This run uses the ASAP7 PDK with modified .lib files. The gates' delay, capacitance and power values were changed, so the results differ from those of the original ASAP7. The other PDK files (.lef, .gds, wire RC) are unchanged.

===== config.mk =====
export PLATFORM = asap7
export DESIGN_NAME = uart_tx_feeder
export DESIGN_NICKNAME = d
export VERILOG_FILES = /design/src/rtl/uart_tx_feeder.sv
export SDC_FILE = /design/constraint.sdc
export NUM_CORES = 1
export LEC_CHECK = 0
export ABC_CLOCK_PERIOD_IN_PS = 1065
export BUFFER_PORTS_ARGS = -buffer_cell BUFx2_ASAP7_75t_R
export CELL_PAD_IN_SITES_DETAIL_PLACEMENT = 0
export CELL_PAD_IN_SITES_GLOBAL_PLACEMENT = 1
export CORE_MARGIN = 2
export CORE_UTILIZATION = 50
export CORNER = WC
export CTS_CLUSTER_DIAMETER = 25
export CTS_CLUSTER_SIZE = 12
export DETAILED_ROUTE_END_ITERATION = 8
export GPL_ROUTABILITY_DRIVEN = 0
export GPL_TIMING_DRIVEN = 0
export HOLD_SLACK_MARGIN = 3.0
export PLACE_DENSITY = 0.9
export REMOVE_ABC_BUFFERS = 1
export SYNTH_ARGS = -nofsm -noshare
export SYNTH_HDL_FRONTEND = slang
export SYNTH_SLANG_ARGS = --single-unit
export WC_NLDM_LIB_FILES = /design/modified/asap7sc7p5t_AO_RVT_SS_nldm_211120.lib /design/modified/asap7sc7p5t_INVBUF_RVT_SS_nldm_220122.lib /design/modified/asap7sc7p5t_OA_RVT_SS_nldm_211120.lib /design/modified/asap7sc7p5t_SIMPLE_RVT_SS_nldm_211120.lib /design/modified/asap7sc7p5t_SEQ_RVT_SS_nldm_220123.lib

===== constraint.sdc =====
# times in ps, capacitances in fF
create_clock -name CLK_Baudin -period 1065 [get_ports CLK_Baudin]
set_clock_uncertainty 10 [all_clocks]
set_input_delay 106.5 -clock CLK_Baudin [delete_from_list [all_inputs] [get_ports CLK_Baudin]]
set_output_delay 106.5 -clock CLK_Baudin [all_outputs]
set_load 0.5 [all_outputs]

===== src/rtl/uart_tx_feeder.sv =====
`default_nettype none
// ============================================================================
// Module   : uart_tx_feeder
// Purpose  : Transmit-side word buffer feeding a UART transmitter. Host words
//            are queued in a small circular FIFO. Each word is issued on
//            DataIn with a one-cycle NewData strobe. The next word is not
//            issued until DoneTx has acknowledged the current one, or the
//            per-frame watchdog has expired.
// Ports    : CLK_Baudin  - baud clock, rising edge
//            Rst         - synchronous active-high reset
//            WrData/WrEn - host enqueue interface
//            Full/Empty/Count - FIFO status (registered)
//            DataIn/NewData   - transmitter word and start strobe
//            DoneTx      - transmitter frame-complete
//            Busy        - a frame is being issued or completed
//            Overflow/TimeoutErr - sticky error flags, cleared only by Rst
//            SentCount   - frames acknowledged by DoneTx (wraps)
// Revision : 1.0 - initial release
// ============================================================================
module uart_tx_feeder #(
    parameter int DATA_WIDTH = 32,
    parameter int DEPTH      = 8,
    parameter int ADDR_W     = 3,
    parameter int TIMEOUT    = 64
) (
    input  logic                  CLK_Baudin,
    input  logic                  Rst,
    input  logic [DATA_WIDTH-1:0] WrData,
    input  logic                  WrEn,
    output logic                  Full,
    output logic                  Empty,
    output logic [ADDR_W:0]       Count,
    output logic [DATA_WIDTH-1:0] DataIn,
    output logic                  NewData,
    input  logic                  DoneTx,
    output logic                  Busy,
    output logic                  Overflow,
    output logic                  TimeoutErr,
    output logic [15:0]           SentCount
);

    localparam logic [1:0] c_ST_IDLE = 2'd0;
    localparam logic [1:0] c_ST_LOAD = 2'd1;
    localparam logic [1:0] c_ST_WAIT = 2'd2;
    localparam logic [1:0] c_ST_GAP  = 2'd3;

    // One extra bit so TIMEOUT-1 always fits, whatever TIMEOUT is.
    localparam int               c_TMR_W     = $clog2(TIMEOUT + 1);
    localparam logic [c_TMR_W-1:0] c_TMR_LAST = c_TMR_W'(TIMEOUT - 1);
    localparam logic [ADDR_W:0]  c_DEPTH_CNT = (ADDR_W + 1)'(DEPTH);

    logic [1:0]            r_state;
    logic [1:0]            w_state_nxt;

    logic [DATA_WIDTH-1:0] r_mem [DEPTH];
    logic [ADDR_W-1:0]     r_wr_ptr;
    logic [ADDR_W-1:0]     r_rd_ptr;
    logic [ADDR_W:0]       r_count;
    logic [ADDR_W:0]       w_count_nxt;
    logic                  r_full;
    logic                  r_empty;

    logic [DATA_WIDTH-1:0] r_data_in;
    logic [c_TMR_W-1:0]    r_timer;
    logic                  r_overflow;
    logic                  r_timeout_err;
    logic [15:0]           r_sent_count;

    logic                  w_push;
    logic                  w_drop;
    logic                  w_pop;
    logic                  w_done;
    logic                  w_expire;

    // Full is the registered flag, so a write in a cycle that also pops
    // is still dropped when the FIFO was full before the edge.
    assign w_push   = WrEn & ~r_full;
    assign w_drop   = WrEn &  r_full;
    assign w_pop    = (r_state == c_ST_IDLE) & ~r_empty;
    // DoneTx takes priority over the watchdog on the same edge.
    assign w_done   = (r_state == c_ST_WAIT) & DoneTx;
    assign w_expire = (r_state == c_ST_WAIT) & ~DoneTx & (r_timer == c_TMR_LAST);

    always_comb begin
        w_count_nxt = r_count;
        case ({w_push, w_pop})
            2'b10:   w_count_nxt = r_count + 1'b1;
            2'b01:   w_count_nxt = r_count - 1'b1;
            default: w_count_nxt = r_count;
        endcase
    end

    // ---------------- State register ----------------
    always_ff @(posedge CLK_Baudin) begin
        if (Rst) begin
            r_state <= c_ST_IDLE;
        end else begin
            r_state <= w_state_nxt;
        end
    end

    // ---------------- Next-state logic ----------------
    always_comb begin
        w_state_nxt = r_state;
        case (r_state)
            c_ST_IDLE: if (!r_empty) w_state_nxt = c_ST_LOAD;
            c_ST_LOAD: w_state_nxt = c_ST_WAIT;
            c_ST_WAIT: if (DoneTx || (r_timer == c_TMR_LAST)) w_state_nxt = c_ST_GAP;
            // Hold here while DoneTx is still high so a level-held
            // acknowledge cannot complete the following frame.
            c_ST_GAP:  if (!DoneTx) w_state_nxt = c_ST_IDLE;
            default:   w_state_nxt = c_ST_IDLE;
        endcase
    end

    // ---------------- Output decode ----------------
    always_comb begin
        NewData = (r_state == c_ST_LOAD);
        Busy    = (r_state != c_ST_IDLE);
    end

    // FIFO storage carries no reset; its contents are don't-care.
    always_ff @(posedge CLK_Baudin) begin
        if (w_push) begin
            r_mem[r_wr_ptr] <= WrData;
        end
    end

    always_ff @(posedge CLK_Baudin) begin
        if (Rst) begin
            r_wr_ptr <= '0;
            r_rd_ptr <= '0;
            r_count  <= '0;
            r_full   <= 1'b0;
            r_empty  <= 1'b1;
        end else begin
            if (w_push) r_wr_ptr <= r_wr_ptr + 1'b1;
            if (w_pop)  r_rd_ptr <= r_rd_ptr + 1'b1;
            r_count <= w_count_nxt;
            r_full  <= (w_count_nxt == c_DEPTH_CNT);
            r_empty <= (w_count_nxt == '0);
        end
    end

    always_ff @(posedge CLK_Baudin) begin
        if (Rst) begin
            r_data_in     <= '0;
            r_timer       <= '0;
            r_overflow    <= 1'b0;
            r_timeout_err <= 1'b0;
            r_sent_count  <= '0;
        end else begin
            // DataIn only changes when a word is popped for issue.
            if (w_pop) r_data_in <= r_mem[r_rd_ptr];

            if (r_state == c_ST_LOAD) begin
                r_timer <= '0;
            end else if (r_state == c_ST_WAIT) begin
                r_timer <= r_timer + c_TMR_W'(1);
            end

            if (w_drop)   r_overflow    <= 1'b1;
            if (w_expire) r_timeout_err <= 1'b1;
            if (w_done)   r_sent_count  <= r_sent_count + 16'd1;
        end
    end

    assign Full       = r_full;
    assign Empty      = r_empty;
    assign Count      = r_count;
    assign DataIn     = r_data_in;
    assign Overflow   = r_overflow;
    assign TimeoutErr = r_timeout_err;
    assign SentCount  = r_sent_count;

endmodule
`default_nettype wire


===== asap7_excerpts/config.mk =====
# Excerpt of asap7/config.mk
# The design's config.mk overrides what is set with ?=.
export DONT_USE_CELLS          = *x1p*_ASAP7* *xp*_ASAP7*
export DONT_USE_CELLS          += SDF* ICG*
export MIN_ROUTING_LAYER       ?= M2
export MIN_CLK_ROUTING_LAYER   ?= M4
export MAX_ROUTING_LAYER       ?= M7

===== asap7_excerpts/tech.lef =====
# Excerpt of asap7/lef/asap7_tech_1x_201209.lef
LAYER M1
  TYPE ROUTING ;
  DIRECTION VERTICAL ;
  PITCH 0.036 ;
  WIDTH 0.018 ;
END M1
LAYER M2
  TYPE ROUTING ;
  DIRECTION HORIZONTAL ;
  WIDTH 0.018 ;
  PITCH 0.045 0.036 ;
END M2
LAYER M3
  TYPE ROUTING ;
  DIRECTION VERTICAL ;
  PITCH 0.036 ;
  WIDTH 0.018 ;
END M3
LAYER M4
  TYPE ROUTING ;
  DIRECTION HORIZONTAL ;
  PITCH 0.048 ;
  WIDTH 0.024 ;
END M4
LAYER M5
  TYPE ROUTING ;
  DIRECTION VERTICAL ;
  PITCH 0.048 ;
  WIDTH 0.024 ;
END M5
LAYER M6
  TYPE ROUTING ;
  DIRECTION HORIZONTAL ;
  PITCH 0.064 ;
  WIDTH 0.032 ;
END M6
LAYER M7
  TYPE ROUTING ;
  DIRECTION VERTICAL ;
  PITCH 0.064 ;
  WIDTH 0.032 ;
  TYPE ROUTING ;
  DIRECTION VERTICAL ;
END M7
# Excerpt of asap7/lef/asap7sc7p5t_28_R_1x_220121a.lef
SITE asap7sc7p5t
  CLASS CORE ;
  SIZE 0.054 BY 0.270 ;
END asap7sc7p5t

===== asap7_excerpts/setRC.tcl =====
# Excerpt of asap7/setRC.tcl
# kohm/um and fF/um, for estimates until the routed wires are extracted.
set_layer_rc -layer M2 -resistance 4.62311E-02 -capacitance 1.84542E-01
set_layer_rc -layer M3 -resistance 3.63251E-02 -capacitance 1.53955E-01
set_layer_rc -layer M4 -resistance 2.03083E-02 -capacitance 1.89434E-01
set_layer_rc -layer M5 -resistance 1.93005E-02 -capacitance 1.71593E-01
set_layer_rc -layer M6 -resistance 1.18619E-02 -capacitance 1.76146E-01
set_layer_rc -layer M7 -resistance 1.25311E-02 -capacitance 1.47030E-01
set_wire_rc -signal -resistance 3.23151E-02 -capacitance 1.73323E-01
set_wire_rc -clock -resistance 5.13971E-02 -capacitance 1.44549E-01

===== asap7_excerpts/modified/cells.lib =====
/* Modified .lib (not the original ASAP7 values) */
/* An excerpt, not the whole library; the values are the modified ones that the flow read. It holds,
   for a selection of cell families, the type with the most total area after synthesis (run 1). Some
   cells of the worst setup path after layout (run 1) are included. Delay tables are given for some
   arcs of that path, cut to the rows and columns near its slews and loads. Where several tables fit
   an arc's edges, the slowest sets its delay; tables that set no delay on this path are left out.
   Further tables are examples, with their first few index points only. All files have the units and
   conditions of the first. Everything else is left out. */
/* /design/modified/asap7sc7p5t_AO_RVT_SS_nldm_211120.lib (modified) */
library (asap7sc7p5t_AO_RVT_SS_nldm_211120) {
  delay_model : table_lookup;
  capacitive_load_unit (1,ff);
  leakage_power_unit : "1pW";
  time_unit : "1ps";
  voltage_unit : "1V";
  nom_voltage : 0.63;
  lu_table_template (delay_template_7x7_x1) {
    variable_1 : input_net_transition;
    variable_2 : total_output_net_capacitance;
  }
  power_lut_template (power_template_7x7_x1) {
    variable_1 : input_transition_time;
    variable_2 : total_output_net_capacitance;
  }
  cell (AO21x1_ASAP7_75t_R) {
    area : 0.08748;
    leakage_power () {
      value : 686.095;
    }
    pin (Y) {
      direction : output;
      function : "(A1 * A2) + (B)";
      internal_power () {
        related_pin : "B";
        when : "(!A1 * !A2)";
        rise_power (power_template_7x7_x1) {
          index_1 ("5, 10, 20");
          index_2 ("0.72, 1.44");
          values ( \
            "0.0800904, 0.0827177", \
            "0.0777704, 0.0804994", \
            "0.073505, 0.0759196" \
          );
        }
      }
    }
    pin (A1) {
      direction : input;
      capacitance : 0.519651;
      rise_capacitance : 0.519651;
      fall_capacitance : 0.512131;
    }
    pin (A2) {
      direction : input;
      capacitance : 0.533535;
      rise_capacitance : 0.533294;
      fall_capacitance : 0.533535;
    }
    pin (B) {
      direction : input;
      capacitance : 0.534432;
      rise_capacitance : 0.530594;
      fall_capacitance : 0.534432;
    }
  }
  cell (AOI22x1_ASAP7_75t_R) {
    area : 0.1458;
    pin (Y) {
      direction : output;
      function : "(!A1 * !B1) + (!A1 * !B2) + (!A2 * !B1) + (!A2 * !B2)";
      timing () {
        related_pin : "A2";
        timing_sense : negative_unate;
        timing_type : combinational;
        when : "(A1 * !B1 * B2)";
        cell_fall (delay_template_7x7_x1) {
          index_1 ("40, 80");
          index_2 ("0.72, 1.44");
          values ( \
            "19.9625, 24.3247", \
            "26.1665, 32.1249" \
          );
        }
      }
    }
    pin (A1) {
      direction : input;
      capacitance : 0.997533;
      rise_capacitance : 0.997533;
      fall_capacitance : 0.984313;
    }
    pin (A2) {
      direction : input;
      capacitance : 1.13331;
      rise_capacitance : 1.13331;
      fall_capacitance : 1.13286;
    }
    pin (B1) {
      direction : input;
      capacitance : 0.910139;
      rise_capacitance : 0.910139;
      fall_capacitance : 0.907232;
    }
    pin (B2) {
      direction : input;
      capacitance : 1.04873;
      rise_capacitance : 1.03903;
      fall_capacitance : 1.04873;
    }
  }
}
/* /design/modified/asap7sc7p5t_INVBUF_RVT_SS_nldm_220122.lib (modified) */
library (asap7sc7p5t_INVBUF_RVT_SS_nldm_211120) {
  lu_table_template (delay_template_7x7_x1) {
    variable_1 : input_net_transition;
    variable_2 : total_output_net_capacitance;
  }
  cell (BUFx2_ASAP7_75t_R) {
    area : 0.0729;
    leakage_power () {
      value : 848.655;
    }
    pin (Y) {
      direction : output;
      function : "A";
    }
    pin (A) {
      direction : input;
      capacitance : 0.53689;
      rise_capacitance : 0.53689;
      fall_capacitance : 0.536757;
    }
  }
  cell (BUFx6f_ASAP7_75t_R) {
    area : 0.1458;
    pin (Y) {
      direction : output;
      function : "A";
      timing () {
        related_pin : "A";
        timing_sense : positive_unate;
        timing_type : combinational;
        cell_rise (delay_template_7x7_x1) {
          index_1 ("40, 80, 160");
          index_2 ("5.76, 11.52, 23.04");
          values ( \
            "52.7968, 62.5982, 81.0047", \
            "66.5405, 76.4811, 94.9596", \
            "85.9827, 96.2246, 114.762" \
          );
        }
      }
    }
    pin (A) {
      direction : input;
      capacitance : 1.18639;
      rise_capacitance : 1.18639;
      fall_capacitance : 1.1851;
    }
  }
  cell (INVx1_ASAP7_75t_R) {
    area : 0.04374;
    leakage_power () {
      value : 346.507;
    }
    pin (Y) {
      direction : output;
      function : "!A";
    }
    pin (A) {
      direction : input;
      capacitance : 0.451437;
      rise_capacitance : 0.451437;
      fall_capacitance : 0.450927;
    }
  }
  cell (INVx3_ASAP7_75t_R) {
    area : 0.0729;
    pin (Y) {
      direction : output;
      function : "!A";
      timing () {
        related_pin : "A";
        timing_sense : negative_unate;
        timing_type : combinational;
        cell_rise (delay_template_7x7_x1) {
          index_1 ("40, 80");
          index_2 ("11.52, 23.04");
          values ( \
            "52.938, 83.359", \
            "70.6674, 102.122" \
          );
        }
      }
    }
    pin (A) {
      direction : input;
      capacitance : 1.28089;
      rise_capacitance : 1.28089;
      fall_capacitance : 1.27904;
    }
  }
}
/* /design/modified/asap7sc7p5t_OA_RVT_SS_nldm_211120.lib (modified) */
library (asap7sc7p5t_OA_RVT_SS_nldm_211120) {
  lu_table_template (delay_template_7x7_x1) {
    variable_1 : input_net_transition;
    variable_2 : total_output_net_capacitance;
  }
  cell (OA211x2_ASAP7_75t_R) {
    area : 0.11664;
    leakage_power () {
      value : 1661.09;
    }
    pin (Y) {
      direction : output;
      function : "(A1 * B * C) + (A2 * B * C)";
      timing () {
        related_pin : "A1";
        timing_sense : positive_unate;
        timing_type : combinational;
        cell_rise (delay_template_7x7_x1) {
          index_1 ("5, 10");
          index_2 ("1.44, 2.88, 5.76");
          values ( \
            "53.7241, 62.9889, 78.4975", \
            "55.6944, 64.9365, 80.4637" \
          );
        }
      }
    }
    pin (A1) {
      direction : input;
      capacitance : 0.447993;
      rise_capacitance : 0.445553;
      fall_capacitance : 0.447993;
    }
    pin (A2) {
      direction : input;
      capacitance : 0.476589;
      rise_capacitance : 0.476589;
      fall_capacitance : 0.476143;
    }
    pin (B) {
      direction : input;
      capacitance : 0.361293;
      rise_capacitance : 0.361293;
      fall_capacitance : 0.356336;
    }
    pin (C) {
      direction : input;
      capacitance : 0.371404;
      rise_capacitance : 0.371404;
      fall_capacitance : 0.364586;
    }
  }
}
/* /design/modified/asap7sc7p5t_SIMPLE_RVT_SS_nldm_211120.lib (modified) */
library (asap7sc7p5t_SIMPLE_RVT_SS_nldm_211120) {
  lu_table_template (delay_template_7x7_x1) {
    variable_1 : input_net_transition;
    variable_2 : total_output_net_capacitance;
  }
  power_lut_template (power_template_7x7_x1) {
    variable_1 : input_transition_time;
    variable_2 : total_output_net_capacitance;
  }
  cell (AND2x2_ASAP7_75t_R) {
    area : 0.08748;
    leakage_power () {
      value : 1196.98;
    }
    pin (Y) {
      direction : output;
      function : "(A * B)";
    }
    pin (A) {
      direction : input;
      capacitance : 0.393796;
      rise_capacitance : 0.393796;
      fall_capacitance : 0.384696;
    }
    pin (B) {
      direction : input;
      capacitance : 0.431541;
      rise_capacitance : 0.431101;
      fall_capacitance : 0.431541;
    }
  }
  cell (AND3x1_ASAP7_75t_R) {
    area : 0.08748;
    pin (Y) {
      direction : output;
      function : "(A * B * C)";
      timing () {
        related_pin : "B";
        timing_sense : positive_unate;
        timing_type : combinational;
        cell_fall (delay_template_7x7_x1) {
          index_1 ("10, 20, 40, 80");
          index_2 ("0.72, 1.44");
          values ( \
            "25.8004, 30.2912", \
            "29.8973, 34.3974", \
            "36.8713, 41.4935", \
            "46.1539, 50.9883" \
          );
        }
      }
    }
    pin (A) {
      direction : input;
      capacitance : 0.482828;
      rise_capacitance : 0.4814;
      fall_capacitance : 0.482828;
    }
    pin (B) {
      direction : input;
      capacitance : 0.449797;
      rise_capacitance : 0.449797;
      fall_capacitance : 0.441746;
    }
    pin (C) {
      direction : input;
      capacitance : 0.449102;
      rise_capacitance : 0.449102;
      fall_capacitance : 0.439495;
    }
  }
  cell (FAx1_ASAP7_75t_R) {
    area : 0.20412;
    leakage_power () {
      value : 1293.33;
    }
    pin (CON) {
      direction : output;
      function : "(!A * !B) + (!A * !CI) + (!B * !CI)";
      timing () {
        related_pin : "A";
        timing_sense : negative_unate;
        timing_type : combinational;
        cell_rise (delay_template_7x7_x1) {
          index_1 ("5, 10");
          index_2 ("0.72, 1.44");
          values ( \
            "39.1825, 51.7174", \
            "41.4713, 54.0446" \
          );
        }
      }
    }
    pin (SN) {
      direction : output;
      function : "(A * B * !CI) + (A * !B * CI) + (!A * B * CI) + (!A * !B * !CI)";
    }
    pin (A) {
      direction : input;
      capacitance : 1.39558;
      rise_capacitance : 1.39558;
      fall_capacitance : 1.39284;
    }
    pin (B) {
      direction : input;
      capacitance : 1.52701;
      rise_capacitance : 1.52616;
      fall_capacitance : 1.52701;
    }
    pin (CI) {
      direction : input;
      capacitance : 1.15876;
      rise_capacitance : 1.15494;
      fall_capacitance : 1.15876;
    }
  }
  cell (NAND2x1_ASAP7_75t_R) {
    area : 0.08748;
    leakage_power () {
      value : 642.537;
    }
    pin (Y) {
      direction : output;
      function : "(!A) + (!B)";
      timing () {
        related_pin : "A";
        timing_sense : negative_unate;
        timing_type : combinational;
        cell_rise (delay_template_7x7_x1) {
          index_1 ("5, 10");
          index_2 ("0.72, 1.44");
          values ( \
            "22.9462, 30.2222", \
            "25.4667, 32.8051" \
          );
        }
      }
    }
    pin (A) {
      direction : input;
      capacitance : 0.934148;
      rise_capacitance : 0.934148;
      fall_capacitance : 0.901344;
    }
    pin (B) {
      direction : input;
      capacitance : 0.933688;
      rise_capacitance : 0.933596;
      fall_capacitance : 0.933688;
    }
  }
  cell (NOR2x1_ASAP7_75t_R) {
    area : 0.08748;
    leakage_power () {
      value : 892.67;
    }
    pin (Y) {
      direction : output;
      function : "(!A * !B)";
      timing () {
        related_pin : "A";
        timing_sense : negative_unate;
        timing_type : combinational;
        cell_rise (delay_template_7x7_x1) {
          index_1 ("5, 10, 20");
          index_2 ("0.72, 1.44, 2.88");
          values ( \
            "12.5502, 16.7353, 25.0142", \
            "14.0191, 18.2353, 26.5481", \
            "16.562, 20.8096, 29.173" \
          );
        }
      }
      internal_power () {
        related_pin : "B";
        rise_power (power_template_7x7_x1) {
          index_1 ("5, 10, 20");
          index_2 ("0.72, 1.44");
          values ( \
            "0.116391, 0.118085", \
            "0.11327, 0.115302", \
            "0.110753, 0.112406" \
          );
        }
      }
    }
    pin (A) {
      direction : input;
      capacitance : 1.00602;
      rise_capacitance : 0.977008;
      fall_capacitance : 1.00602;
    }
    pin (B) {
      direction : input;
      capacitance : 1.02255;
      rise_capacitance : 1.02255;
      fall_capacitance : 1.02071;
    }
  }
  cell (OR3x1_ASAP7_75t_R) {
    area : 0.08748;
    leakage_power () {
      value : 636.922;
    }
    pin (Y) {
      direction : output;
      function : "(A) + (B) + (C)";
      timing () {
        related_pin : "A";
        timing_sense : positive_unate;
        timing_type : combinational;
        cell_rise (delay_template_7x7_x1) {
          index_1 ("5, 10, 20");
          index_2 ("0.72, 1.44, 2.88");
          values ( \
            "19.8283, 24.8515, 34.4771", \
            "21.6259, 26.6738, 36.3447", \
            "25.2107, 30.2318, 39.7928" \
          );
        }
      }
    }
    pin (A) {
      direction : input;
      capacitance : 0.472294;
      rise_capacitance : 0.472294;
      fall_capacitance : 0.471658;
    }
    pin (B) {
      direction : input;
      capacitance : 0.439377;
      rise_capacitance : 0.433706;
      fall_capacitance : 0.439377;
    }
    pin (C) {
      direction : input;
      capacitance : 0.439825;
      rise_capacitance : 0.432141;
      fall_capacitance : 0.439825;
    }
  }
  cell (XNOR2x2_ASAP7_75t_R) {
    area : 0.16038;
    leakage_power () {
      value : 1836.78;
    }
    pin (Y) {
      direction : output;
      function : "(A * B) + (!A * !B)";
      timing () {
        related_pin : "A";
        timing_sense : positive_unate;
        timing_type : combinational;
        when : "B";
        cell_rise (delay_template_7x7_x1) {
          index_1 ("5, 10, 20");
          index_2 ("1.44, 2.88");
          values ( \
            "39.3156, 46.5713", \
            "40.9472, 48.2055", \
            "44.163, 51.408" \
          );
        }
      }
    }
    pin (A) {
      direction : input;
      capacitance : 1.01948;
      rise_capacitance : 1.01856;
      fall_capacitance : 1.01948;
    }
    pin (B) {
      direction : input;
      capacitance : 0.970434;
      rise_capacitance : 0.970434;
      fall_capacitance : 0.874222;
    }
  }
}
/* /design/modified/asap7sc7p5t_SEQ_RVT_SS_nldm_220123.lib (modified) */
library (asap7sc7p5t_SEQ_RVT_SS_nldm_220123) {
  lu_table_template (delay_template_7x7) {
    variable_1 : input_net_transition;
    variable_2 : total_output_net_capacitance;
  }
  power_lut_template (passive_power_template_7x1) {
    variable_1 : input_transition_time;
  }
  cell (DFFHQNx1_ASAP7_75t_R) {
    area : 0.2916;
    leakage_power () {
      value : 1416.71;
    }
    pin (QN) {
      direction : output;
      function : "IQN";
    }
    pin (CLK) {
      direction : input;
      capacitance : 0.437705;
      rise_capacitance : 0.437636;
      fall_capacitance : 0.437705;
      internal_power () {
        when : "(!D * !QN)";
        fall_power (passive_power_template_7x1) {
          index_1 ("5, 10, 20");
          values ( \
            "0.275294, 0.274011, 0.271512" \
          );
        }
      }
    }
    pin (D) {
      direction : input;
      capacitance : 0.514231;
      rise_capacitance : 0.514231;
      fall_capacitance : 0.508284;
    }
    ff (IQN,IQNN) {
      clocked_on : "CLK";
      next_state : "!D";
    }
  }
  cell (DFFHQNx2_ASAP7_75t_R) {
    area : 0.30618;
    pin (QN) {
      direction : output;
      function : "IQN";
      timing () {
        related_pin : "CLK";
        timing_sense : non_unate;
        timing_type : rising_edge;
        cell_fall (delay_template_7x7) {
          index_1 ("40, 80");
          index_2 ("5.76, 11.52, 23.04, 46.08");
          values ( \
            "142.836, 167.136, 205.65, 273.461", \
            "155.11, 179.411, 217.926, 285.74" \
          );
        }
      }
    }
    pin (CLK) {
      direction : input;
      capacitance : 0.439207;
      rise_capacitance : 0.439207;
      fall_capacitance : 0.437667;
    }
    pin (D) {
      direction : input;
      capacitance : 0.514578;
      rise_capacitance : 0.514578;
      fall_capacitance : 0.508682;
    }
    ff (IQN,IQNN) {
      clocked_on : "CLK";
      next_state : "!D";
    }
  }
}

Results with the modified .lib:
# --- Cells and area after synthesis (run 1), for the excerpt's cell types ---
synth_cell_usage:
  columns: ["cell", "n", "total_area_um2"]
  rows:
  - ["DFFHQNx1", 327, 95.353]
  - ["AO21x1", 326, 28.518]
  - ["NOR2x1", 233, 20.383]
  - ["NAND2x1", 111, 9.710]
  - ["OA211x2", 67, 7.815]
  - ["AND2x2", 86, 7.523]
  - ["BUFx2", 89, 6.488]
  - ["INVx1", 131, 5.730]
  - ["AOI22x1", 32, 4.666]
  - ["AND3x1", 52, 4.549]
  - ["OR3x1", 43, 3.762]
  - ["XNOR2x2", 13, 2.085]
  - ["BUFx6f", 2, 0.292]
  - ["FAx1", 1, 0.204]
  - ["other types (16)", 99, 10.352]
  - ["all cells", 1612, 207.430]

# --- Worst setup path after layout (run 1), arc by arc ---
# With extracted wires. A load is pins plus wire; the timer also models wire resistance, so a delay can differ from the table's value at that load.
layout_path_start:
  path_kind: "register to register"
  launch_clk_at_ps: 244.2
layout_path_arcs:
  columns: ["cell", "pins", "edge_in_out", "input_wire_delay_ps", "input_slew_ps", "load_fF", "cell_delay_ps"]
  rows:
  - ["DFFHQNx2", "CLK to QN", "rise to fall", 0.0, 40.8, 14.47, 176.1]
  - ["BUFx10", "A to Y", "fall to fall", 1.0, 126.6, 13.84, 106.5]
  - ["INVx3", "A to Y", "fall to rise", 1.5, 46.8, 13.69, 59.8]
  - ["BUFx10", "A to Y", "rise to rise", 0.5, 95.1, 15.71, 90.9]
  - ["AND2x2", "B to Y", "rise to rise", 1.0, 52.2, 11.46, 84.1]
  - ["BUFx6f", "A to Y", "rise to rise", 1.1, 104.1, 11.33, 80.5]
  - ["BUFx6f", "A to Y", "rise to rise", 1.3, 53.7, 12.95, 67.7]
  - ["AOI22x1", "A2 to Y", "rise to fall", 4.7, 59.0, 0.64, 22.3]
  - ["AND3x1", "B to Y", "fall to fall", 0.1, 27.6, 0.60, 31.8]
  - ["AO21x1", "B to Y", "fall to fall", 0.0, 18.7, 0.63, 32.3]
layout_path_end:
  arrival_time_ps: 1007.6
  t_required_ps: 1286.0
  path_slack_ps: 278.3

Results with the modified .lib:
==> results of run 1 <==
-- cell usage in the layout (no fill, tap or decap), drive strengths merged, types with 2 or more instances in the layout --
cell type,n
OR2,6
OA21,33
AO21,326
XNOR2,13
AND4,4
DFFHQN,327
OR3,43
AND3,52
OAI21,7
AOI21,2
BUF,355
INV,144
OR5,7
OA211,67
AND2,86
NAND2,112
OR4,11
NOR2,233
AOI22,32
-- registers in the layout, indices dropped and copies added (netlist names), 2 cells and up --
register	count
r_mem	256
r_state	2
Count	4
DataIn	32
r_wr_ptr	3
SentCount	16
r_timer	7
r_rd_ptr	3
-- final timing paths --
path | to | slack (ps) | depth (start not counted)
worst max-delay path | DataIn[1] | 278 | 9
worst min-delay path | r_rd_ptr[0] | 15 | 5
worst max register to register | DataIn[1] | 278 | 9
worst min register to register | SentCount[14] | 93 | 1
-- cell families (layout without fill, tap and decap cells) --
logic type      after synthesis  count (layout)  synth area share
simple gates                555             555             0.237
compound gates              471             471             0.222
flops                       327             327             0.460
buf+inv                     245             500            0.0704
xor+xnor                     13              13            0.0101
fa+ha+maj                     1               1          0.000984
-- layout make-up --
type	instances	area (sq um)
repair buffers	324	30.5
well taps	148	4.32
clock inverters	13	0.889
inverters	132	5.89
multi-input cells	1040	97.5
flip-flops and latches	327	95.4
fillers	2047	166
clock buffers	31	5.21
-- report_power, final --
group / leakage (nW) / switching [W] / total (W) / internal [W]
sequential: 454 / 0.0000576 / 0.000322 / 0.000264
combinational: 1020 / 0.000167 / 0.000351 / 0.000183
clock: 47.8 / 0.0000913 / 0.000139 / 0.0000477
-- metal layers --
metal / track usage / share of wire / up-vias / routed length, microns
M1: - / - / 5808 / -
M2: 0.195 / 0.40 / 7649 / 1650
M3: 0.166 / 0.48 / 661 / 1960
M4: 0.0237 / 0.097 / 94 / 399
M5: 0.0141 / 0.027 / 0 / 110
M6: 0 / 0 / 0 / 0
M7: 0 / 0 / - / 0
-- worst max-delay path, stage by stage (launching register included) --
cell,delay (ps)
DFFHQNx2,176
BUFx10,107
INVx3,60
BUFx10,91
AND2x2,84
BUFx6f,81
BUFx6f,68
AOI22x1,22
AND3x1,32
AO21x1,32
-- through the flow --
step / setup WS, ps / std cells / hold slack (ps) / area (sq um)
after global placement: -2106 / 1740 / 76.6 / 210
after floorplan: -1375 / 1499 / 72.4 / 199
after detailed placement: 302 / 1831 / 81.4 / 223
final: 278 / 2015 / 15.2 / 240
after global routing: 259 / 2015 / 7.81 / 240
after CTS: 283 / 2015 / 7.87 / 240
==> impl_metrics.json, run 1 <==
{
  "synth.top_cells.by_area": "DFFHQNx1, AO21x1, NOR2x1",
  "vias": 14200,
  "ctsHoldBuffers": 140,
  "cts_resized": 0,
  "core-area_sq_um": 406,
  "final.setup.tns_ps": 0,
  "hold_start": "Rst",
  "netlist_area_sq_um": 207,
  "nets": 1893,
  "rows": 74,
  "cts.sinks": 327,
  "synth_top_area_share": 0.460,
  "area_delta_synth_final_pct": 15.5,
  "seq_area_frac_synth": 0.460,
  "routed_wl_mm": 4.12,
  "crit_fanout": 19,
  "start_util": 0.511,
  "syn_inst": 1612,
  "fp.dieH_microns": 24.4,
  "synth_commonest_cells": "DFFHQNx1, AO21x1, NOR2x1",
  "drtPass1Iterations": 4,
  "track_usage": 0.0821,
  "postLayoutCoreUtil": 0.591,
  "post-synth-top-count-cell": "DFFHQNx1",
  "fmax_mhz": 1270,
  "drt_iter0_drc": 331,
  "die_x_microns": 24.4,
  "fin_crit_ps": 787,
  "yosys.area.top_type": "DFFHQNx1",
  "total_power_w": 0.000812,
  "min_path_type": "in -> reg",
  "hpwl_mm": 2.81,
  "setup_viol": 0,
  "cts-root-buf": "BUFx4",
  "drc": 0,
  "finalHoldViolations": 0,
  "ys.flop_type": "DFFHQNx1",
  "grt_pass1_vias": 13200,
  "wire_per_inst_microns": 2.04,
  "gr-total-overflow": 0,
  "cp-start-kind": "register",
  "grt_max_degree": 33,
  "end_kind": "register",
  "portBuffers": 93,
  "grt_pass1_wl_mm": 6.54,
  "vias_per_cell": 7.05,
  "die_area_sq_um": 594,
  "cts_tree": "done",
  "slew_headroom": 0.198,
  "crit_arrival_ps": 1008,
  "synth_warnings": 1,
  "synth_cell_types": 30,
  "clock_path_buffers": 3,
  "ir_drop_mv": 1.37,
  "status": "finished clean",
  "leakage_nw": 1520,
  "p_per_area_nw_per_um2": 3390,
  "synth.ff_latch_count": 327,
  "num_antenna_cells": 0,
  "syn_area_per_cell_sq_um": 0.129,
  "drv_cap": 0,
  "drive_above_1_share": 0.305,
  "period_share": 0.739,
  "postRouteAntennaNets": 0,
  "numCtsBuffers": 31,
  "cts_max_level": 1,
  "slew_viol_final": 0,
  "crit_start": "r_rd_ptr[1]",
  "insertion_delay_ps": 245,
  "async_flop_share": 0,
  "tightest_slew_ps": 257,
  "worstPathRequired_ps": 1286,
  "path_clk_slew_ps": 41,
  "rr_startpoint": "r_rd_ptr[1]",
  "rsz0062_at_grt": "false",
  "io_pins": 94,
  "cts_setup_buffers": 0,
  "worstSetupPathType": "reg -> reg"
}
Note: power is estimated with default switching activity, not from simulation.
==> run 2: changes to the inputs <==
--- a/config.mk
+++ b/config.mk
@@ -5,12 +5,12 @@
 export SDC_FILE = /design/constraint.sdc
 export NUM_CORES = 1
 export LEC_CHECK = 0
-export ABC_CLOCK_PERIOD_IN_PS = 1065
+export ABC_CLOCK_PERIOD_IN_PS = 730
 export BUFFER_PORTS_ARGS = -buffer_cell BUFx2_ASAP7_75t_R
 export CELL_PAD_IN_SITES_DETAIL_PLACEMENT = 0
 export CELL_PAD_IN_SITES_GLOBAL_PLACEMENT = 1
 export CORE_MARGIN = 2
-export CORE_UTILIZATION = 50
+export CORE_UTILIZATION = 49
 export CORNER = WC
 export CTS_CLUSTER_DIAMETER = 25
 export CTS_CLUSTER_SIZE = 12
@@ -18,7 +18,7 @@
 export GPL_ROUTABILITY_DRIVEN = 0
 export GPL_TIMING_DRIVEN = 0
 export HOLD_SLACK_MARGIN = 3.0
-export PLACE_DENSITY = 0.9
+export PLACE_DENSITY = 0.89
 export REMOVE_ABC_BUFFERS = 1
 export SYNTH_ARGS = -nofsm -noshare
 export SYNTH_HDL_FRONTEND = slang
==> constraint.sdc (replaced) <==
# times in ps, capacitances in fF
create_clock -name CLK_Baudin -period 730 [get_ports CLK_Baudin]
set_clock_uncertainty 10 [all_clocks]
set_input_delay 73 -clock CLK_Baudin [delete_from_list [all_inputs] [get_ports CLK_Baudin]]
set_output_delay 73 -clock CLK_Baudin [all_outputs]
set_load 0.5 [all_outputs]
Results with the modified .lib:
==> run 2 against run 1 <==
Register-to-register slack worse by 270 ps. Sequential cell count stayed put. Global-route usage is 0.32 points lower. Largest power group unchanged. Critical path depth fell by 1. Combinational power is 48% higher.
==> impl_metrics.json, run 2 (synthesis results as in run 1) <==
{
  "status": "finished clean",
  "final_common_cell": "AO21x1",
  "slew_headroom": 0.157,
  "start_util": 0.499,
  "drtPass1Iterations": 4,
  "fp.dieH_microns": 24.6,
  "fmax_mhz": 1390,
  "cts-root-buf": "BUFx4",
  "final_cell_mix": "AO21x1, DFFHQNx1, BUFx2",
  "drive_above_1_share": 0.319,
  "die_area_sq_um": 604,
  "area_delta_synth_final_pct": 16.9,
  "setup_viol": 0,
  "place_inst": 1833,
  "clock_path_buffers": 3,
  "path_common_cell": "BUFx6f",
  "hpwl_mm": 2.82,
  "swShare": 0.388,
  "ir_drop_mv": 2.05,
  "setup_ws_ps": 10.9,
  "p_seq_frac": 0.393,
  "pre_cts_ws_ps": 3.51,
  "finalHoldViolations": 0,
  "stdcell_count": 2053,
  "drv_cap": 0,
  "p_sw_w": 0.000460,
  "io_pins": 94,
  "pwr-share-comb": 0.438,
  "rows": 75,
  "cpPeakStageDelay_ps": 159,
  "grt_pass1_wl_mm": 6.53,
  "nets": 1929,
  "insertion_delay_ps": 242,
  "hold_end": "Overflow",
  "rr_startpoint": "r_rd_ptr[2]",
  "core-area_sq_um": 416,
  "postLayoutCoreUtil": 0.584,
  "tightest_slew_ps": 270,
  "crit_fanout": 18,
  "min_path_type": "in -> reg",
  "num_antenna_cells": 0,
  "portBuffers": 93,
  "vias_per_cell": 6.94,
  "cts_max_level": 1,
  "worstPathCellList": "BUFx6f, BUFx12, AND2x2, BUFx10, BUFx6f, AOI22x1, AND3x1, AO21x1",
  "r2r-end": "DataIn[13]",
  "leakage_nw": 1540,
  "p_per_area_nw_per_um2": 4890,
  "clkPwrFrac": 0.169,
  "wl_m2_mm": 1.69,
  "die_x_microns": 24.6,
  "slew_viol_final": 0,
  "wire_per_inst_microns": 2.00,
  "slowest_stage": "DFFHQNx2",
  "end_kind": "register",
  "total_power_w": 0.00119,
  "regMostFlops": "r_mem",
  "grt_pass1_vias": 13100,
  "crit_arrival_ps": 916,
  "rrSetupSlack_ps": 11,
  "postRouteAntennaNets": 0,
  "hold_start": "WrEn",
  "worstPathRequired_ps": 927,
  "crit_start": "r_rd_ptr[2]",
  "rsz0062_at_grt": "false",
  "drt_iter0_drc": 388,
  "worstSetupPathType": "reg -> reg",
  "cts_tree": "done",
  "largest_reg_flops": 256,
  "drc": 0,
  "cp-start-kind": "register",
  "whs_ps": 20.4,
  "track_usage": 0.0790,
  "numCtsBuffers": 31,
  "hold-path-cell-count": 6,
  "fill_cells": 2101,
  "ff2ff_path_depth": 8,
  "cts.sinks": 327,
  "gr-total-overflow": 0,
  "grt_max_degree": 33,
  "vias": 14200,
  "p_int_w": 0.000725,
  "fin_crit_ps": 719,
  "dr_wl_m4_microns": 336,
  "wl_m3_mm": 1.98,
  "period_share": 0.985,
  "path_clk_slew_ps": 41,
  "routed_wl_mm": 4.10
}
==> run 2: how the worst max path moves through the flow <==
| stage | endpoint | slack, ps | cells after the start |
|---|---|---|---|
| global route | DataIn[13] | 6 | 8 |
| global placement | r_rd_ptr[1] | -2449 | 4 |
| CTS | DataIn[13] | 18 | 8 |
| finish | DataIn[13] | 11 | 8 |
| detailed placement | DataIn[13] | 4 | 9 |
| floorplan | r_rd_ptr[1] | -1710 | 4 |
==> run 2: critical path: cells and delay by family, from the launching register on <==
family,cells,cell delay [ps]
AO/OA/AOI/OAI,2,54
AND/OR/NAND/NOR,2,136
buffers and inverters,4,321
flip-flops,1,159
==> run 2: cell type report <==
cell class | count | area [sq um] | share of cell area
Clock buffer | 31 | 5.21 | 0.0215
Clock inverter | 13 | 0.889 | 0.00367
Inverter | 132 | 5.88 | 0.0242
Multi-Input combinational cell | 1040 | 97.5 | 0.402
Sequential cell | 327 | 95.4 | 0.393
Tap cell | 150 | 4.37 | 0.0180
Timing Repair Buffer | 360 | 33.2 | 0.137
==> run 2: power groups by stage <==
stage	clock network (W)	logic (W)	registers, W
2_1_floorplan	0	0.000383	0.000488
6_report	0.000200	0.000520	0.000467
4_1_cts	0.000203	0.000521	0.000467
3_5_place_dp	0	0.000496	0.000480
5_1_grt	0.000216	0.000552	0.000474
3_3_place_gp	0	0.000415	0.000490
==> run 2: stage by stage <==
step / area, sq um / setup TNS, ps
final: 243 / 0
after global routing: 243 / 0
after CTS: 242 / 0
after detailed placement: 224 / 0
after global placement: 210 / -117342
after floorplan: 199 / -56195
==> run 2: timing repair <==
item,in CTS,in global routing
hold buffers,174,1
endpoints found under the hold margin,287,1
setup buffers,1,0
gates resized for setup,0,1
setup endpoints to repair,3,3
==> run 2: routing by layer <==
metal | vias up | share of wire | global-route usage
M7 | - | 0 | 0
M2 | 7711 | 0.41 | 0.189
M6 | 0 | 0 | 0
M3 | 558 | 0.48 | 0.161
M1 | 5880 | - | -
M4 | 94 | 0.082 | 0.0201
M5 | 0 | 0.022 | 0.0121
==> run 3: changes to the inputs <==
--- a/config.mk
+++ b/config.mk
@@ -5,20 +5,20 @@
 export SDC_FILE = /design/constraint.sdc
 export NUM_CORES = 1
 export LEC_CHECK = 0
-export ABC_CLOCK_PERIOD_IN_PS = 730
+export ABC_CLOCK_PERIOD_IN_PS = 640
 export BUFFER_PORTS_ARGS = -buffer_cell BUFx2_ASAP7_75t_R
 export CELL_PAD_IN_SITES_DETAIL_PLACEMENT = 0
 export CELL_PAD_IN_SITES_GLOBAL_PLACEMENT = 1
 export CORE_MARGIN = 2
-export CORE_UTILIZATION = 49
+export CORE_UTILIZATION = 44
 export CORNER = WC
 export CTS_CLUSTER_DIAMETER = 25
 export CTS_CLUSTER_SIZE = 12
 export DETAILED_ROUTE_END_ITERATION = 8
-export GPL_ROUTABILITY_DRIVEN = 0
+export GPL_ROUTABILITY_DRIVEN = 1
 export GPL_TIMING_DRIVEN = 0
 export HOLD_SLACK_MARGIN = 3.0
-export PLACE_DENSITY = 0.89
+export PLACE_DENSITY = 0.85
 export REMOVE_ABC_BUFFERS = 1
 export SYNTH_ARGS = -nofsm -noshare
 export SYNTH_HDL_FRONTEND = slang
==> constraint.sdc (replaced) <==
# times in ps, capacitances in fF
create_clock -name CLK_Baudin -period 640 [get_ports CLK_Baudin]
set_clock_uncertainty 10 [all_clocks]
set_input_delay 64 -clock CLK_Baudin [delete_from_list [all_inputs] [get_ports CLK_Baudin]]
set_output_delay 64 -clock CLK_Baudin [all_outputs]
set_load 0.5 [all_outputs]
Results with the modified .lib:
==> run 3 against run 2 <==
Non-clock buffer count fell by 34. Maximum frequency rose by 14%. Clock power rose by 69%. Highest routed layer unchanged. Via count rose by 0.16%. Cell count fell by 1.3%. Critical path type unchanged. Power rose by 23%. Critical path depth fell by 1. Sequential share of layout area fell by 0.40 points. Sequential cell count did not move. Utilization fell by 5.3 points. Clock-buffer cell count did not move. Die area rose by 9.5%.
==> impl_metrics.json, run 3 (synthesis results as in run 1) <==
{
  "area_delta_synth_final_pct": 18.1,
  "rows": 79,
  "cts.sinks": 327,
  "postRouteAntennaNets": 0,
  "io_pins": 94,
  "swShare": 0.377,
  "hpwl_mm": 2.84,
  "stdcell_count": 2026,
  "tightest_slew_ps": 260,
  "rsz0062_at_grt": "true",
  "wire_per_inst_microns": 2.04,
  "grt_max_degree": 33,
  "hold-path-cell-count": 5,
  "drive_above_1_share": 0.311,
  "fin_crit_ps": 631,
  "worstSetupPathType": "reg -> reg",
  "clkPwrFrac": 0.231,
  "num_antenna_cells": 0,
  "gr-total-overflow": 0,
  "p_seq_frac": 0.366,
  "postLayoutCoreUtil": 0.530,
  "portBuffers": 93,
  "pwr-share-comb": 0.404,
  "drc": 0,
  "setup_viol": 0,
  "end_kind": "register",
  "crit_arrival_ps": 805,
  "setup_ws_ps": 9.33,
  "cp-start-kind": "register",
  "p_per_area_nw_per_um2": 5950,
  "cts-root-buf": "BUFx8",
  "status": "finished clean",
  "vias": 14300,
  "regMostFlops": "r_mem",
  "fin_area_sq_um": 245,
  "start_util": 0.449,
  "grt_pass1_vias": 13100,
  "die_area_sq_um": 661,
  "track_usage": 0.0731,
  "ff2ff_path_depth": 7,
  "largest_reg_flops": 256,
  "drt_iter0_drc": 313,
  "drtPass1Iterations": 4,
  "routed_wl_mm": 4.13,
  "routabilityCongestion": 0.529,
  "numCtsBuffers": 31,
  "drv_cap": 0,
  "die_x_microns": 25.7,
  "place_area_sq_um": 224,
  "fmax_mhz": 1590,
  "ir_drop_mv": 3.81,
  "slew_headroom": 0.188,
  "clock_path_buffers": 3,
  "pre_cts_ws_ps": -90.8,
  "cts_tree": "done",
  "core-area_sq_um": 462,
  "insertion_delay_ps": 227,
  "finalHoldViolations": 0,
  "final_common_cell": "AO21x1",
  "p_int_w": 0.000907,
  "final_cell_mix": "AO21x1, DFFHQNx1, BUFx2",
  "cts_max_level": 1,
  "slew_viol_final": 0,
  "worstPathRequired_ps": 815,
  "path_clk_slew_ps": 30,
  "crit_fanout": 16,
  "grt_pass1_wl_mm": 6.58,
  "nets": 1895,
  "leakage_nw": 1580,
  "period_share": 0.985,
  "vias_per_cell": 7.04,
  "min_path_type": "in -> reg",
  "place_inst": 1841,
  "fp.dieH_microns": 25.7,
  "p_sw_w": 0.000550
}
==> run 3: changes by cell type in the layout (fill, tap and decap cells not counted), moves of 4 or more <==
cell / previous run / this run
BUFx16f: 1 / 31
BUFx10: 2 / 8
BUFx2: 268 / 239
BUFx8: 28 / 3
BUFx4f: 35 / 26
BUFx6f: 43 / 39
==> run 3: critical path, cell delays in order (launching register included) <==
cell	delay [ps]
DFFHQNx2	118
BUFx2	107
AND2x2	86
BUFx10	81
BUFx10	74
AOI22x1	24
AND3x1	49
AO21x1	28
==> run 3: timing repair <==
action	4_1_cts	5_1_grt
gates resized for setup	4	10
cloned	0	0
pin swaps	1	1
endpoints found under the hold margin	283	7
setup buffers	4	4
endpoints found under the setup margin	69	62
hold buffers	137	2
==> run 3: power by group through the flow <==
stage,registers [W],clock network (W),logic [W]
4_1_cts,0.000534,0.000342,0.000591
2_1_floorplan,0.000553,0,0.000424
6_report,0.000533,0.000337,0.000589
5_1_grt,0.000542,0.000358,0.000627
3_5_place_dp,0.000548,0,0.000566
3_3_place_gp,0.000556,0,0.000463
==> run 3: worst paths after layout <==
check / startpoint / endpoint / slack, ps
setup / recovery: r_rd_ptr[1] / DataIn[23] / 9
hold / removal: WrData[15] / r_mem[4][15] / 9
hold reg to reg: SentCount[14] / SentCount[14] / 94
setup reg to reg: r_rd_ptr[1] / DataIn[23] / 9
==> run 3: final cells by class <==
class | instances | area (sq um)
Timing Repair Buffer | 326 | 30.8
Clock buffer | 31 | 9.51
Multi-Input combinational cell | 1040 | 97.8
Inverter | 132 | 5.89
Clock inverter | 12 | 0.948
Sequential cell | 327 | 95.4
Fill cell | 2222 | 217
Tap cell | 158 | 4.61
==> run 3: routing by layer <==
| layer | track usage | wire (microns) | vias up |
|---|---|---|---|
| M1 | - | - | 5811 |
| M2 | 0.177 | 1710 | 7696 |
| M3 | 0.146 | 1940 | 664 |
| M4 | 0.0201 | 379 | 95 |
| M5 | 0.0120 | 101 | 0 |
| M6 | 0 | 0 | 0 |
| M7 | 0 | 0 | - |
==> run 3: per-stage QoR <==
step	power, W	TNS (ps)	hold WS [ps]
6_report	0.00146	0	9.41
5_1_grt	0.00153	-3.57	3.04
4_1_cts	0.00147	-717	3.04
3_5_place_dp	0.00111	-1825	79.5
3_3_place_gp	0.00102	-141317	77.1
2_1_floorplan	0.000977	-76772	42.7
